**config.mk**
```make
export PLATFORM = asap7
export DESIGN_NAME = fifo_uart_tx
export DESIGN_NICKNAME = d
export VERILOG_FILES = /design/src/rtl/fifo_uart_tx_pkg.sv /design/src/rtl/fifo_uart_tx_baud_gen.sv /design/src/rtl/fifo_uart_tx.sv
export SDC_FILE = /design/constraint.sdc
export NUM_CORES = 1
export LEC_CHECK = 0
export ABC_AREA = 1
export BUFFER_PORTS_ARGS = -buffer_cell BUFx2_ASAP7_75t_R
export CAP_MARGIN = 10
export CORE_MARGIN = 2
export CORE_UTILIZATION = 64
export CORNER = BC
export DETAILED_ROUTE_END_ITERATION = 10
export HOLD_SLACK_MARGIN = 2.0
export PLACE_DENSITY = 0.95
export SLEW_MARGIN = 20
export SYNTH_ARGS = -nofsm -noshare
export SYNTH_HDL_FRONTEND = slang
export SYNTH_SLANG_ARGS = --single-unit
```
**constraint.sdc**
```tcl
# times in ps, capacitances in fF
create_clock -name clk -period 510 [get_ports clk]
set_input_delay 102 -clock clk [delete_from_list [all_inputs] [get_ports clk]]
set_output_delay 102 -clock clk [all_outputs]
set_load 0.5 [all_outputs]
```
**src/rtl/fifo_uart_tx_pkg.sv**
```systemverilog
// Shared definitions for the FIFO-to-UART drain stage: state encodings,
// serial line levels and frame geometry.
package fifo_uart_tx_pkg;

    typedef logic [2:0] state_t;

    localparam state_t ST_IDLE  = 3'd0;
    localparam state_t ST_FETCH = 3'd1;
    localparam state_t ST_LOAD  = 3'd2;
    localparam state_t ST_START = 3'd3;
    localparam state_t ST_DATA  = 3'd4;
    localparam state_t ST_STOP  = 3'd5;

    localparam logic TX_IDLE   = 1'b1;
    localparam logic START_BIT = 1'b0;
    localparam logic STOP_BIT  = 1'b1;

    localparam int DATA_BITS = 8;

endpackage

```
**src/rtl/fifo_uart_tx_baud_gen.sv**
```systemverilog
// Baud-period counter: counts 0..clk_div-1 and flags the last cycle of
// each bit period. A synchronous clear parks it at zero so every timed
// state starts a fresh period.
module fifo_uart_tx_baud_gen #(
    parameter int clk_div   = 868,
    parameter int cnt_width = $clog2(clk_div)
) (
    input  logic clk,
    input  logic rst,
    input  logic clr,
    output logic tick
);

    localparam logic [cnt_width-1:0] TERM_CNT = cnt_width'(clk_div - 1);

    if (clk_div < 2) begin : g_chk_div
        $error("fifo_uart_tx_baud_gen: clk_div must be at least 2");
    end
    if (cnt_width < $clog2(clk_div)) begin : g_chk_cnt
        $error("fifo_uart_tx_baud_gen: cnt_width too narrow for clk_div");
    end

    logic [cnt_width-1:0] cnt_q;
    logic [cnt_width-1:0] cnt_d;

    assign tick = !clr && (cnt_q == TERM_CNT);

    // Next count: wrap at terminal count, hold at zero while cleared.
    always_comb begin
        cnt_d = cnt_q + 1'b1;
        if (clr || tick) begin
            cnt_d = '0;
        end
    end

    // Counter register with synchronous active-low reset.
    always_ff @(posedge clk) begin
        if (!rst) begin
            cnt_q <= '0;
        end else begin
            cnt_q <= cnt_d;
        end
    end

endmodule

```
**src/rtl/fifo_uart_tx.sv**
```systemverilog
// FIFO read-side drain: pops one word at a time and sends it MSB byte
// first as 8N1 UART frames.
//
//   state | meaning
//   ------+------------------------------------------------------------
//   IDLE  | line high, waiting for en and a non-empty FIFO
//   FETCH | one-cycle fifo_re pulse
//   LOAD  | capture fifo_data, select the most significant byte
//   START | start bit, one baud period
//   DATA  | 8 data bits LSB first, one baud period each
//   STOP  | stop bit; next byte, next word, or back to IDLE
module fifo_uart_tx
    import fifo_uart_tx_pkg::*;
#(
    parameter int width     = 16,
    parameter int clk_div   = 868,
    parameter int cnt_width = $clog2(clk_div)
) (
    input  logic             clk,
    input  logic             rst,
    input  logic             en,
    input  logic             fifo_empty,
    input  logic [width-1:0] fifo_data,
    output logic             fifo_re,
    output logic             tx,
    output logic             busy
);

    localparam int NBYTES = width / DATA_BITS;
    localparam int BIDX_W = (NBYTES > 1) ? $clog2(NBYTES) : 1;
    localparam logic [BIDX_W-1:0] LAST_BYTE = BIDX_W'(NBYTES - 1);
    localparam logic [2:0]        LAST_BIT  = 3'(DATA_BITS - 1);

    if ((width % DATA_BITS) != 0 || width < DATA_BITS) begin : g_chk_width
        $error("fifo_uart_tx: width must be a non-zero multiple of 8");
    end
    if (clk_div < 2) begin : g_chk_div
        $error("fifo_uart_tx: clk_div must be at least 2");
    end

    state_t              state_q, state_d;
    logic [width-1:0]    word_q, word_d;
    logic [BIDX_W-1:0]   byte_idx_q, byte_idx_d;
    logic [2:0]          bit_idx_q, bit_idx_d;
    logic [DATA_BITS-1:0] cur_byte;
    logic                baud_clr;
    logic                tick;

    // The word register is shifted left after each byte, so the byte on
    // the wire is always the top slice.
    assign cur_byte = word_q[width-1 -: DATA_BITS];

    // Untimed states hold the baud counter at zero so START begins a full
    // period; timed states rely on the wrap at terminal count.
    assign baud_clr = (state_q == ST_IDLE) || (state_q == ST_FETCH) ||
                      (state_q == ST_LOAD);

    fifo_uart_tx_baud_gen #(
        .clk_div   (clk_div),
        .cnt_width (cnt_width)
    ) u_baud_gen (
        .clk  (clk),
        .rst  (rst),
        .clr  (baud_clr),
        .tick (tick)
    );

    // Next-state and datapath update.
    always_comb begin
        state_d    = state_q;
        word_d     = word_q;
        byte_idx_d = byte_idx_q;
        bit_idx_d  = bit_idx_q;
        case (state_q)
            ST_IDLE: begin
                if (en && !fifo_empty) begin
                    state_d = ST_FETCH;
                end
            end
            ST_FETCH: begin
                state_d = ST_LOAD;
            end
            ST_LOAD: begin
                word_d     = fifo_data;
                byte_idx_d = '0;
                state_d    = ST_START;
            end
            ST_START: begin
                if (tick) begin
                    bit_idx_d = '0;
                    state_d   = ST_DATA;
                end
            end
            ST_DATA: begin
                if (tick) begin
                    if (bit_idx_q == LAST_BIT) begin
                        state_d = ST_STOP;
                    end else begin
                        bit_idx_d = bit_idx_q + 3'd1;
                    end
                end
            end
            ST_STOP: begin
                if (tick) begin
                    if (byte_idx_q != LAST_BYTE) begin
                        byte_idx_d = byte_idx_q + 1'b1;
                        word_d     = word_q << DATA_BITS;
                        state_d    = ST_START;
                    end else if (en && !fifo_empty) begin
                        state_d = ST_FETCH;
                    end else begin
                        state_d = ST_IDLE;
                    end
                end
            end
            default: begin
                state_d = ST_IDLE;
            end
        endcase
    end

    // State and datapath registers; reset drops any word in flight.
    always_ff @(posedge clk) begin
        if (!rst) begin
            state_q    <= ST_IDLE;
            word_q     <= '0;
            byte_idx_q <= '0;
            bit_idx_q  <= '0;
        end else begin
            state_q    <= state_d;
            word_q     <= word_d;
            byte_idx_q <= byte_idx_d;
            bit_idx_q  <= bit_idx_d;
        end
    end

    // Line level decoded from registered state only.
    always_comb begin
        tx = TX_IDLE;
        case (state_q)
            ST_START: tx = START_BIT;
            ST_DATA:  tx = cur_byte[bit_idx_q];
            ST_STOP:  tx = STOP_BIT;
            default:  tx = TX_IDLE;
        endcase
    end

    // FETCH is only entered after seeing a non-empty FIFO, so the pulse
    // never lands on an empty FIFO.
    assign fifo_re = (state_q == ST_FETCH);
    assign busy    = (state_q != ST_IDLE);

endmodule

```
# After elaboration in Yosys (flattened, before gate mapping)
# Index checks and enable logic that the tools add are counted.
# W data, S select, Z words.
[totals]
register_bits = 33
inputBits = 20
out_inout_bits = 3
elab_cells = 61
[op_classes]
add_sub_neg = 3
magnitude_cmp = 1
eq_ne = 14
n_mux = 21
n_bitwise = 1
reduce_logical = 16
[ops]
columns = ["cell", "n"]
rows = [
  ["$mux W16", 2],
  ["$pmux W16 S2", 1],
  ["$mux W3", 8],
  ["$pmux W3 S6", 1],
  ["$add A10 B1 Y10 const B", 1],
  ["$eq A10 B10 Y1 const B", 1],
  ["$eq A3 B3 Y1 const B", 3],
  ["$ne A2 B1 Y1 const B", 4],
  ["$eq A3 B2 Y1 const B", 2],
  ["$ne A2 B2 Y1 const B", 3],
  ["$pmux W3 S2", 1],
  ["$reduce_and A5 Y1", 1],
  ["$lt A3 B4 Y1 const B", 1],
  ["$mux W1", 4],
  ["$pmux W1 S2", 2],
  ["$reduce_and A4 Y1", 1],
  ["$reduce_bool A2 Y1", 2],
  ["$add A3 B1 Y3 const B", 1],
  ["$bmux W1 S3", 1],
  ["$eq A3 B1 Y1 const B", 1],
  ["$logic_not A3 Y1", 1],
  ["$logic_or A1 B1 Y1", 3],
  ["$reduce_and A3 Y1", 1],
  ["$reduce_bool A3 Y1", 1],
  ["7 further kinds", 9],
]

# Logic depth before layout (Yosys ltp)
# Gate-level depths: netlist (run 1).
[depth]
word_depth = 7
depth_mapped = 9
mapped_depth_nobuf = 8

# By module
# Synthesis (run 1) repeated with hierarchy kept, for this count alone.
[unflattened]
cells_unflattened = 249
hier_area_um2 = 32.455
[by_module_without_submodules]
columns = ["mod", "instances", "cells_per_inst", "area_per_inst_um2", "seq_area_each_um2"]
rows = [
  ["fifo_uart_tx", 1, 180, 23.561, 6.707],
  ["fifo_uart_tx_baud_gen", 1, 69, 8.894, 2.916],
]

# Least setup slack after synthesis (run 1)
# Ideal clock, no wire load.
[synth_timing]
path_kind = "reg-to-output"
start = "register bit_idx_q[1]"
end = "output port tx"
t_arrival_ps = 120.6
setup_slack_ps = 287.4
path_stages_with_launch = 6
n_path_buf = 0
path_cell_list = "DFFHQNx1 -> INVx1 -> NOR2x1 -> AO221x1 -> OAI21x1 -> OAI21x1"
[synth_between]
elab_chain_cells = 3
[synth_lines]
columns = ["item", "line", "text"]
rows = [
  ["from (decl)", "fifo_uart_tx.sv:44", "logic [2:0] bit_idx_q, bit_idx_d;"],
  ["from (signal assigned)", "fifo_uart_tx.sv:133", "bit_idx_q <= bit_idx_d;"],
  ["$bmux W1 S3", "fifo_uart_tx.sv:142", "ST_DATA: tx = cur_byte[bit_idx_q];"],
  ["$mux W1 (implied by the code)", "fifo_uart_tx.sv:142", ""],
  ["$pmux W1 S2", "fifo_uart_tx.sv:140", "case (state_q)"],
  ["to (decl)", "fifo_uart_tx.sv:25", "output logic tx,"],
]
# Every way passes these cells. The select of a mux whose other input is x is not followed.

# Worst setup path in the final report (run 1)
# Same ends and word-level chain as after synthesis.

==> out/qor.txt, run 1 <==
Max Slew Vio Count -> 0
IO Port Bufs -> 22
Arrival @ worst endpoint -> 188 ps
Final core occ -> 74.5%
Reg clk slew, reported paths -> 24 ps
Syn nets -> 272
Peak supply drop -> 2.42 mV
HPWL Detailed -> 372 um
Most frequent cell after synthesis -> NAND2x1
Fillers -> 206
Main flop type after synthesis -> DFFHQNx1
CTS root buf -> BUFx2
Synth async-reset ratio -> 0%
Routed Wire Length -> 456 um
Vias -> 1,932
Grt ovf -> 0
Drc violations -> 0
CTS tree -> built
Critical path origin -> bit_idx_q[1]
Dominant cell type by area after synthesis -> DFFHQNx1
Leak Pwr -> 0.0200 uW
Hold depth -> 1
Seq cells post-synth -> 33
Total Die Area -> 117 um2
Site Rows -> 24
Hold Buf Count CTS -> 0
Routed len/inst -> 1.42 um
Startpoint types -> flip-flop
Int Power -> 207 uW
Seq/Total Area, Yosys -> 32.2%
Pwr/cell area -> 10,300 nW/um2
Hold endpoint -> u_baud_gen.cnt_q[8]
CTS H-tree lvls -> 2
Count of inserted antenna diode cells -> 0
DR iter-0 viols -> 43
Syn-to-layout area delta -> 9.13%
DIE WIDTH -> 10.8 um
DR vias/cell -> 6.00
Final Hold Vio Count -> 0
Final-report setup violation count -> 0
Area contributors post-synth -> DFFHQNx1 32%, NAND2x1 12%, OAI21x1 7.8%, AOI21x1 7.4%, NOR2x1 6.2%
Hold Path Origin -> u_baud_gen.cnt_q[8]
Tmin final -> 290 ps
Flop2flop setup slack -> 257 ps
F_max -> 3450 MHz
Endpoint type of the worst setup path -> output pin
Warnings from Yosys -> 1
FF-to-FF End -> word_q[9]
Period utilization -> 56.8%
Initial cell density of the core -> 68.3%
Clk sinks -> 33
GPL Wtd Cong -> 0.514
Mapped Cells -> 252
First-pass GRT wire length -> 777 um
Maximum clock path buffer count -> 2
Switch Pwr -> 128 uW
Largest net degree at the start of global routing -> 25
RR Startpoint -> state_q[2]
Number of global-route vias before repair -> 1,848
Sequential share of power -> 41.4%
Die Ht -> 10.8 um
Setup TNS -> 0 ps
1st-pass router iterations -> 3
Syn_area_per_cell -> 0.118 um2
Hold Path Class -> reg -> reg
Clock network power share -> 16.4%
Io pins -> 23
Sw frac -> 38.1%
Antenna-violating nets left -> 0
Crit path required time -> 408 ps
Max-Cap Viols -> 0
Syn Std Cell Area -> 29.9 um2
GRT Overall Usage -> 4.84%
Yosys cell types -> 25
Clock skew -> 3.99 ps
Critical path class -> reg -> out
Post-synth top cells -> 40 x NAND2x1, 38 x INVx1, 33 x DFFHQNx1
Reg2reg path depth -> 6
Post-layout nets -> 293
Worst skew pair latency -> 38 ps
Postcts setup bufs -> 0
Share of cells above drive strength 1 -> 24.5%
Yosys top cell area share -> 32.2%
Cts bufs inserted -> 5
Worst slew pin tran -> 120 ps
Max FO, Critical Path -> 5
Logic pwr share -> 42.2%
Resized cells post-CTS -> 0
CORE AREA -> 43.7 um2
Worst hold slack -> 45.0 ps
Rel. slew slack -> 62.5%
Outcome -> finished clean
RSZ-0062 raised after global routing -> no
## flip-flops by register name (all words and copies together) (netlist names)
name              cells
state_q               3
byte_idx_q            1
word_q               16
bit_idx_q             3
u_baud_gen.cnt_q     10
## stage by stage
step	std cells	area (um2)	total power [uW]	worst slack [ps]
5_1_grt	322	32.6	345	212
3_5_place_dp	314	32.0	284	253
3_3_place_gp	314	32.0	282	254
2_1_floorplan	252	29.9	276	287
4_1_cts	322	32.6	336	220
6_report	322	32.6	334	220
## critical path, cell delays in order, from the launching register on
cell and delay [ps]:
DFFHQNx1 51, INVx1 24, NOR2x1 16, AO221x1 25
OAI21x1 10, OAI21x1 7, BUFx2 15
## routing by layer
| layer | routed length (um) | vias to the layer above | global-route usage, % |
|---|---|---|---|
| M7 | 0 | - | 0 |
| M2 | 188 | 998 | 11.0 |
| M6 | 0 | 0 | 0 |
| M3 | 203 | 85 | 8.42 |
| M4 | 45 | 14 | 2.39 |
| M5 | 19 | 0 | 1.94 |
| M1 | - | 835 | - |
## power groups by stage
stage | sequential (uW) | combinational [uW] | clock (uW)
3_5_place_dp | 143 | 141 | 0
6_report | 138 | 141 | 54.9
2_1_floorplan | 138 | 137 | 0
5_1_grt | 139 | 148 | 58.1
4_1_cts | 139 | 142 | 55.1
3_3_place_gp | 142 | 139 | 0
## cells by family after synthesis
kind of cell           Yosys count  share of synthesized area [%]
DFF                             33                           32.2
buffers and inverters           51                           9.72
and+or+nand+nor                107                           35.4
AOI/OAI and AO/OA               61                           22.6
## cell type report
type / instances / area (um2) / share of cell area [%]
sequential: 33 / 9.62 / 29.5
inverter: 43 / 2.00 / 6.13
tap: 48 / 1.40 / 4.30
multi-input combinational: 168 / 17.3 / 53.2
clock buffer: 7 / 0.554 / 1.70
clock inverter: 1 / 0.0729 / 0.224
timing repair buffer: 22 / 1.60 / 4.92
## worst max-delay path by stage
stage	endpoint	slack, ps	cells after the start
5_1_grt	tx	212	6
3_3_place_gp	bit_idx_q[0]	254	4
3_5_place_dp	bit_idx_q[0]	253	4
6_report	tx	220	6
4_1_cts	tx	220	6
2_1_floorplan	tx	287	5
## cells in the final DEF, fill, tap and decap left out
cell type / netlist / layout
BUFx4f: 0 / 1
NOR2x1: 21 / 21
INVx5: 1 / 1
AOI21x1: 19 / 19
AND3x1: 10 / 10
OAI21x1: 20 / 20
DFFHQNx1: 33 / 33
NOR2x2: 4 / 4
BUFx2: 2 / 28
OA211x2: 1 / 1
NAND3x1: 9 / 9
AND2x4: 4 / 4
AO21x1: 12 / 12
INVx2: 4 / 4
OA21x2: 6 / 6
AND2x2: 15 / 15
OR2x2: 1 / 1
OR4x1: 2 / 2
INVx1: 38 / 38
AO221x1: 1 / 1
NAND2x1: 40 / 40
INVx3: 0 / 1
NOR3x1: 1 / 1
AOI211x1: 1 / 1
AO21x2: 1 / 1
No activity file was read; power rests on OpenSTA's default activity.
==> run 2: changes to the inputs <==
--- a/config.mk
+++ b/config.mk
@@ -9,11 +9,11 @@
 export BUFFER_PORTS_ARGS = -buffer_cell BUFx2_ASAP7_75t_R
 export CAP_MARGIN = 10
 export CORE_MARGIN = 2
-export CORE_UTILIZATION = 64
+export CORE_UTILIZATION = 53
 export CORNER = BC
 export DETAILED_ROUTE_END_ITERATION = 10
 export HOLD_SLACK_MARGIN = 2.0
-export PLACE_DENSITY = 0.95
+export PLACE_DENSITY = 0.85
 export SLEW_MARGIN = 20
 export SYNTH_ARGS = -nofsm -noshare
 export SYNTH_HDL_FRONTEND = slang
==> constraint.sdc (replaced) <==
# times in ps, capacitances in fF
create_clock -name clk -period 260 [get_ports clk]
set_input_delay 52 -clock clk [delete_from_list [all_inputs] [get_ports clk]]
set_output_delay 52 -clock clk [all_outputs]
set_load 0.5 [all_outputs]
==> run 2 against run 1 <==
Net effect:
- sequential cell count unchanged
- count of clock-buffer cells in the layout stayed put
- worst hold slack got worse by 16 ps
- critical path type unchanged
- non-clock buffer count rose by 4
- largest cell class unchanged
- combinational power grew 99%
- power increased by 95%
- global-route usage decreased by 0.28 points
==> out/qor.txt, run 2 (same netlist as run 1, synthesis figures left out) <==
F_max -> 4160 MHz
Initial cell density of the core -> 55.0% (-13 points)
Syn-to-layout area delta -> 10.6%
Maximum clock path buffer count -> 2 (unchanged)
Max Slew Vio Count -> 0 (unchanged)
Antenna-violating nets left -> 0 (unchanged)
CP cell instances -> INVx1, NOR2x1, AO221x1, OAI21x1, OAI21x1, BUFx2
Largest net degree at the start of global routing -> 25 (unchanged)
Total Die Area -> 132 um2 (+13%)
Worst skew pair latency -> 37 ps (about the same)
Biggest register -> word_q
Io pins -> 23 (unchanged)
Die Ht -> 11.5 um (+6.2%)
CTS tree -> built
Tmin final -> 240 ps
Outcome -> finished clean
1st-pass router iterations -> 4 (+1)
RSZ-0062 raised after global routing -> no
Largest register FFs -> 16 (unchanged)
Routing usage on M3 -> 8.60% (+0.17 points)
Routed Wire Length -> 470 um (+3.1%)
Grt ovf -> 0 (unchanged)
Worst path max stage delay -> 52 ps (about the same)
First-pass GRT wire length -> 811 um (+4.4%)
Hold Path Class -> in -> reg
CORE AREA -> 54.3 um2 (+24%)
Most common cell after layout, fill and taps aside -> NAND2x1
Biggest regs -> word_q (16), u_baud_gen.cnt_q (10)
CTS root buf -> BUFx2
Final Hold Vio Count -> 0 (unchanged)
DIE WIDTH -> 11.5 um (+6.2%)
Crit path required time -> 208 ps (-200 ps)
GRT Overall Usage -> 4.56% (-0.28 points)
Share of cells above drive strength 1 -> 25.3% (+0.82 points)
Post-layout nets -> 297 (+1.4%)
Count of inserted antenna diode cells -> 0 (unchanged)
Vias -> 1,985 (+2.7%)
Critical path class -> reg -> out
Final core occ -> 60.8% (-14 points)
Setup TNS -> 0 ps (unchanged)
Number of global-route vias before repair -> 1,860 (+0.65%)
Endpoint type of the worst setup path -> output pin
CP most frequent cell -> OAI21x1
CTS H-tree lvls -> 2 (unchanged)
Postcts setup bufs -> 0 (unchanged)
Startpoint types -> flip-flop
Final Worst Setup Slack -> 19.7 ps (-200 ps)
Period utilization -> 92.4%
Top delay family on crit path -> flip-flops
Busiest grt layer -> M2
Clk sinks -> 33 (unchanged)
Max FO, Critical Path -> 5 (unchanged)
DR vias/cell -> 6.00 (about the same)
Rel. slew slack -> 72.9% (+10 points)
Final-report setup violation count -> 0 (unchanged)
DR iter-0 viols -> 24 (-44%)
Hold Buf Count CTS -> 0 (unchanged)
Pre-CTS setup slack -> 40.6 ps (-212 ps)
Reg clk slew, reported paths -> 22 ps (-2 ps)
Drc violations -> 0 (unchanged)
Design area -> 33.0 um2 (+1.4%)
GPL Wtd Cong -> 0.560 (+8.9%)
Peak supply drop -> 3.78 mV (+56%)
Cts bufs inserted -> 5 (unchanged)
Max-Cap Viols -> 0 (unchanged)
Leak Pwr -> 0.0203 uW (+1.8%)
Placed inst area -> 32.5 um2 (+1.6%)
HPWL Detailed -> 377 um (+1.4%)
Arrival @ worst endpoint -> 188 ps (about the same)
M4 Usage GRT -> 1.84% (-0.55 points)
Commonest cells after routing, fill and taps aside -> 40 x NAND2x1, 38 x INVx1, 33 x DFFHQNx1
Pwr/cell area -> 19,800 nW/um2 (+93%)
Slowest CP cell -> DFFHQNx1
Site Rows -> 27 (+13%)
Clock skew -> 2.79 ps (-1.20 ps)
Resized cells post-CTS -> 0 (unchanged)
Worst slew pin tran -> 86.6 ps (-33.3 ps)
Global routing usage on M2 -> 9.97% (-1.1 points)
Fillers -> 302 (+47%)
Routed len/inst -> 1.42 um (+0.27%)
CP Buf/Inv Count -> 2 (unchanged)
IO Port Bufs -> 22 (unchanged)
run 2: cell types whose count changed in the layout (fill, tap and decap cells not counted), sizes merged:
cell,previous run,this run
BUF,29,33
INV,44,43
run 2: final timing paths:
path,to,slack (ps),start,depth (start not counted)
hold reg to reg,u_baud_gen.cnt_q[8],45,u_baud_gen.cnt_q[8],1
setup reg to reg,word_q[10],40,state_q[0],6
hold / removal,word_q[5],29,fifo_data[5],3
setup / recovery,tx,20,bit_idx_q[1],6
run 2: report_power, final:
group          internal (uW)  switching, uW  total, uW
combinational            121            160        281
sequential               245           25.1        270
clock                   40.1           62.6        103
run 2: metal layers:
layer | routed length (um) | vias up
M1 | - | 842
M5 | 26 | 0
M4 | 43 | 21
M2 | 180 | 1030
M7 | 0 | -
M6 | 0 | 0
M3 | 221 | 92
run 2: worst reg2reg max path, delay by kind of cell, from the launching register on:
kind | cells | stage delay, ps
and+or+nand+nor | 3 | 65
AOI/OAI and AO/OA | 1 | 50
DFF | 1 | 50
buffers and inverters | 2 | 47
run 2: final cells by class:
| class | count | area (um2) | area share, % |
|---|---|---|---|
| repair buffers | 26 | 1.95 | 5.91 |
| flip-flops and latches | 33 | 9.62 | 29.1 |
| clock buffers | 7 | 0.554 | 1.68 |
| multi-input cells | 168 | 17.3 | 52.5 |
| well taps | 54 | 1.57 | 4.77 |
| inverters | 43 | 2.00 | 6.05 |
run 2: metrics by stage:
step	hold slack (ps)	total power (uW)	cells
after floorplan	41.6	541	252
after detailed placement	44.3	560	324
after CTS	28.2	657	331
final	28.7	654	331
after global placement	44.4	557	324
after global routing	27.5	677	331
==> run 3: changes to the inputs <==
--- a/config.mk
+++ b/config.mk
@@ -8,6 +8,7 @@
 export ABC_AREA = 1
 export BUFFER_PORTS_ARGS = -buffer_cell BUFx2_ASAP7_75t_R
 export CAP_MARGIN = 10
+export CORE_ASPECT_RATIO = 1.75
 export CORE_MARGIN = 2
 export CORE_UTILIZATION = 53
 export CORNER = BC
==> run 3 against run 2 <==
Net effect:
- via count fell by 2.3%
- register-to-register slack improved by 9 ps
- critical path type unchanged
- clock power rose by 7%
- sequential cell count did not move
- global-route usage barely moved
==> out/qor.txt, run 3 (same netlist as run 1, synthesis figures left out) <==
Biggest regs -> word_q (16), u_baud_gen.cnt_q (10)
Routed length on M4 -> 30 um (-30%)
Post-layout nets -> 298 (+0.34%)
Tmin final -> 242 ps (+1.48 ps)
First-pass GRT wire length -> 823 um (+1.5%)
Worst hold slack -> 27.6 ps (-1.08 ps)
Period utilization -> 93.0% (+0.57 points)
HPWL Detailed -> 392 um (+3.9%)
Largest register FFs -> 16 (unchanged)
Arrival @ worst endpoint -> 190 ps (about the same)
DIE WIDTH -> 9.67 um (-16%)
Max Slew Vio Count -> 0 (unchanged)
Max FO, Critical Path -> 5 (unchanged)
Setup TNS -> 0 ps (unchanged)
Clk sinks -> 33 (unchanged)
Die Ht -> 13.9 um (+21%)
Most common cell after layout, fill and taps aside -> NAND2x1
Startpoint types -> flip-flop
Drc violations -> 0 (unchanged)
Worst skew pair latency -> 38 ps (about the same)
Biggest register -> word_q
M3 WL -> 263 um (+19%)
Grt ovf -> 0 (unchanged)
Number of global-route vias before repair -> 2,029 (+9.1%)
CORE AREA -> 54.6 um2 (+0.48%)
Outcome -> finished clean
CTS H-tree lvls -> 2 (unchanged)
Total Die Area -> 135 um2 (+1.8%)
Flop2flop setup slack -> 49 ps (+9 ps)
Pwr/cell area -> 19,700 nW/um2 (-0.64%)
Maximum clock path buffer count -> 2 (unchanged)
Initial cell density of the core -> 54.7% (-0.26 points)
Reg2reg path depth -> 6 (unchanged)
Switch Pwr -> 251 uW (+1.5%)
DR iter-0 viols -> 15 (-38%)
Leak Pwr -> 0.0205 uW (+0.59%)
Resized cells post-CTS -> 0 (unchanged)
Antenna-violating nets left -> 0 (unchanged)
CP endpoint -> tx
Largest net degree at the start of global routing -> 25 (unchanged)
Routed Wire Length -> 464 um (-1.3%)
Commonest cells after routing, fill and taps aside -> 40 x NAND2x1, 38 x INVx1, 33 x DFFHQNx1
Share of cells above drive strength 1 -> 25.8% (+0.54 points)
Clock skew -> 3.16 ps (+0.374 ps)
Hold Path Class -> in -> reg
RR Startpoint -> state_q[1]
Syn-to-layout area delta -> 12.9%
Critical path origin -> bit_idx_q[1]
Sequential share of power -> 40.7% (-0.7 points)
Postcts setup bufs -> 0 (unchanged)
Rel. slew slack -> 72.4% (-0.58 points)
Site Rows -> 36 (+33%)
CTS root buf -> BUFx2
Hold Buf Count CTS -> 0 (unchanged)
Int Power -> 412 uW (+1.4%)
Max-Cap Viols -> 0 (unchanged)
Clock network power share -> 16.5% (+0.8 points)
IO Port Bufs -> 22 (unchanged)
1st-pass router iterations -> 3 (-1)
Vias -> 1,940 (-2.3%)
Peak supply drop -> 7.51 mV (+99%)
Sw frac -> 37.9% (about the same)
F_max -> 4140 MHz (-0.61%)
Io pins -> 23 (unchanged)
M2 Wirelength -> 146 um (-19%)
Count of inserted antenna diode cells -> 0 (unchanged)
GPL Wtd Cong -> 0.538 (-3.8%)
Reg clk slew, reported paths -> 25 ps (+3 ps)
Critical path class -> reg -> out
Routed len/inst -> 1.32 um (-6.9%)
RSZ-0062 raised after global routing -> no
Hold depth -> 3 (unchanged)
Crit path required time -> 208 ps (about the same)
Worst slew pin tran -> 88.4 ps (+1.86 ps)
Cts bufs inserted -> 5 (unchanged)
Endpoint type of the worst setup path -> output pin
GRT Overall Usage -> 4.59% (+0.026 points)
Final Hold Vio Count -> 0 (unchanged)
CTS tree -> built
DR vias/cell -> 5.53 (-7.8%)
FF-to-FF End -> word_q[8]
Final-report setup violation count -> 0 (unchanged)
Logic pwr share -> 42.7% (-0.2 points)
run 3: changes by cell type in the layout (fill, tap and decap cells not counted):
cell | before | now
BUFx3 | 4 | 5
INVx3 | 0 | 1
run 3: final cells by class:
| class | count | area [um2] |
|---|---|---|
| Inverter | 43 | 2.00 |
| Clock inverter | 1 | 0.0729 |
| Timing Repair Buffer | 27 | 2.04 |
| Multi-Input combinational cell | 168 | 17.3 |
| Sequential cell | 33 | 9.62 |
| Clock buffer | 7 | 0.554 |
| Tap cell | 72 | 2.10 |
| Fill cell | 306 | 20.9 |
run 3: metal layers:
metal	share of wire (%)	global-route usage (%)	up-vias
M1	-	-	845
M5	5.2	1.94	0
M2	31	7.83	1015
M3	57	10.6	58
M6	0	0	0
M4	6.5	1.62	22
M7	0	0	-
run 3: power groups by stage:
stage          Clock (uW)  Combinational (uW)  Sequential, uW
5_1_grt               118                 298             272
4_1_cts               111                 286             270
2_1_floorplan           0                 270             271
3_5_place_dp            0                 286             279
3_3_place_gp            0                 283             279
6_report              110                 283             270
run 3: worst min-delay path by stage:
stage | from | endpoint | slack (ps)
5_1_grt | fifo_data[1] | word_q[1] | 26
3_3_place_gp | u_baud_gen.cnt_q[8] | u_baud_gen.cnt_q[8] | 45
4_1_cts | fifo_data[3] | word_q[3] | 27
3_5_place_dp | u_baud_gen.cnt_q[8] | u_baud_gen.cnt_q[8] | 45
2_1_floorplan | u_baud_gen.cnt_q[8] | u_baud_gen.cnt_q[8] | 42
6_report | fifo_data[3] | word_q[3] | 28
run 3: critical path, stage by stage, from the launching register on:
cell      delay, ps
DFFHQNx1         52
INVx1            25
NOR2x1           15
AO221x1          25
OAI21x1          10
OAI21x1           7
BUFx2            15
run 3: metrics by stage:
stage,utilization [%],setup WS [ps],total power [uW],std cells,instance area (um2)
finish,61.8,18.2,663,351,33.7
global route,61.8,11.2,687,351,33.7
CTS,61.8,16.3,668,351,33.7
detailed placement,60.6,49.1,564,343,33.1
global placement,60.6,51.7,562,343,33.1
floorplan,-,68.7,541,252,29.9
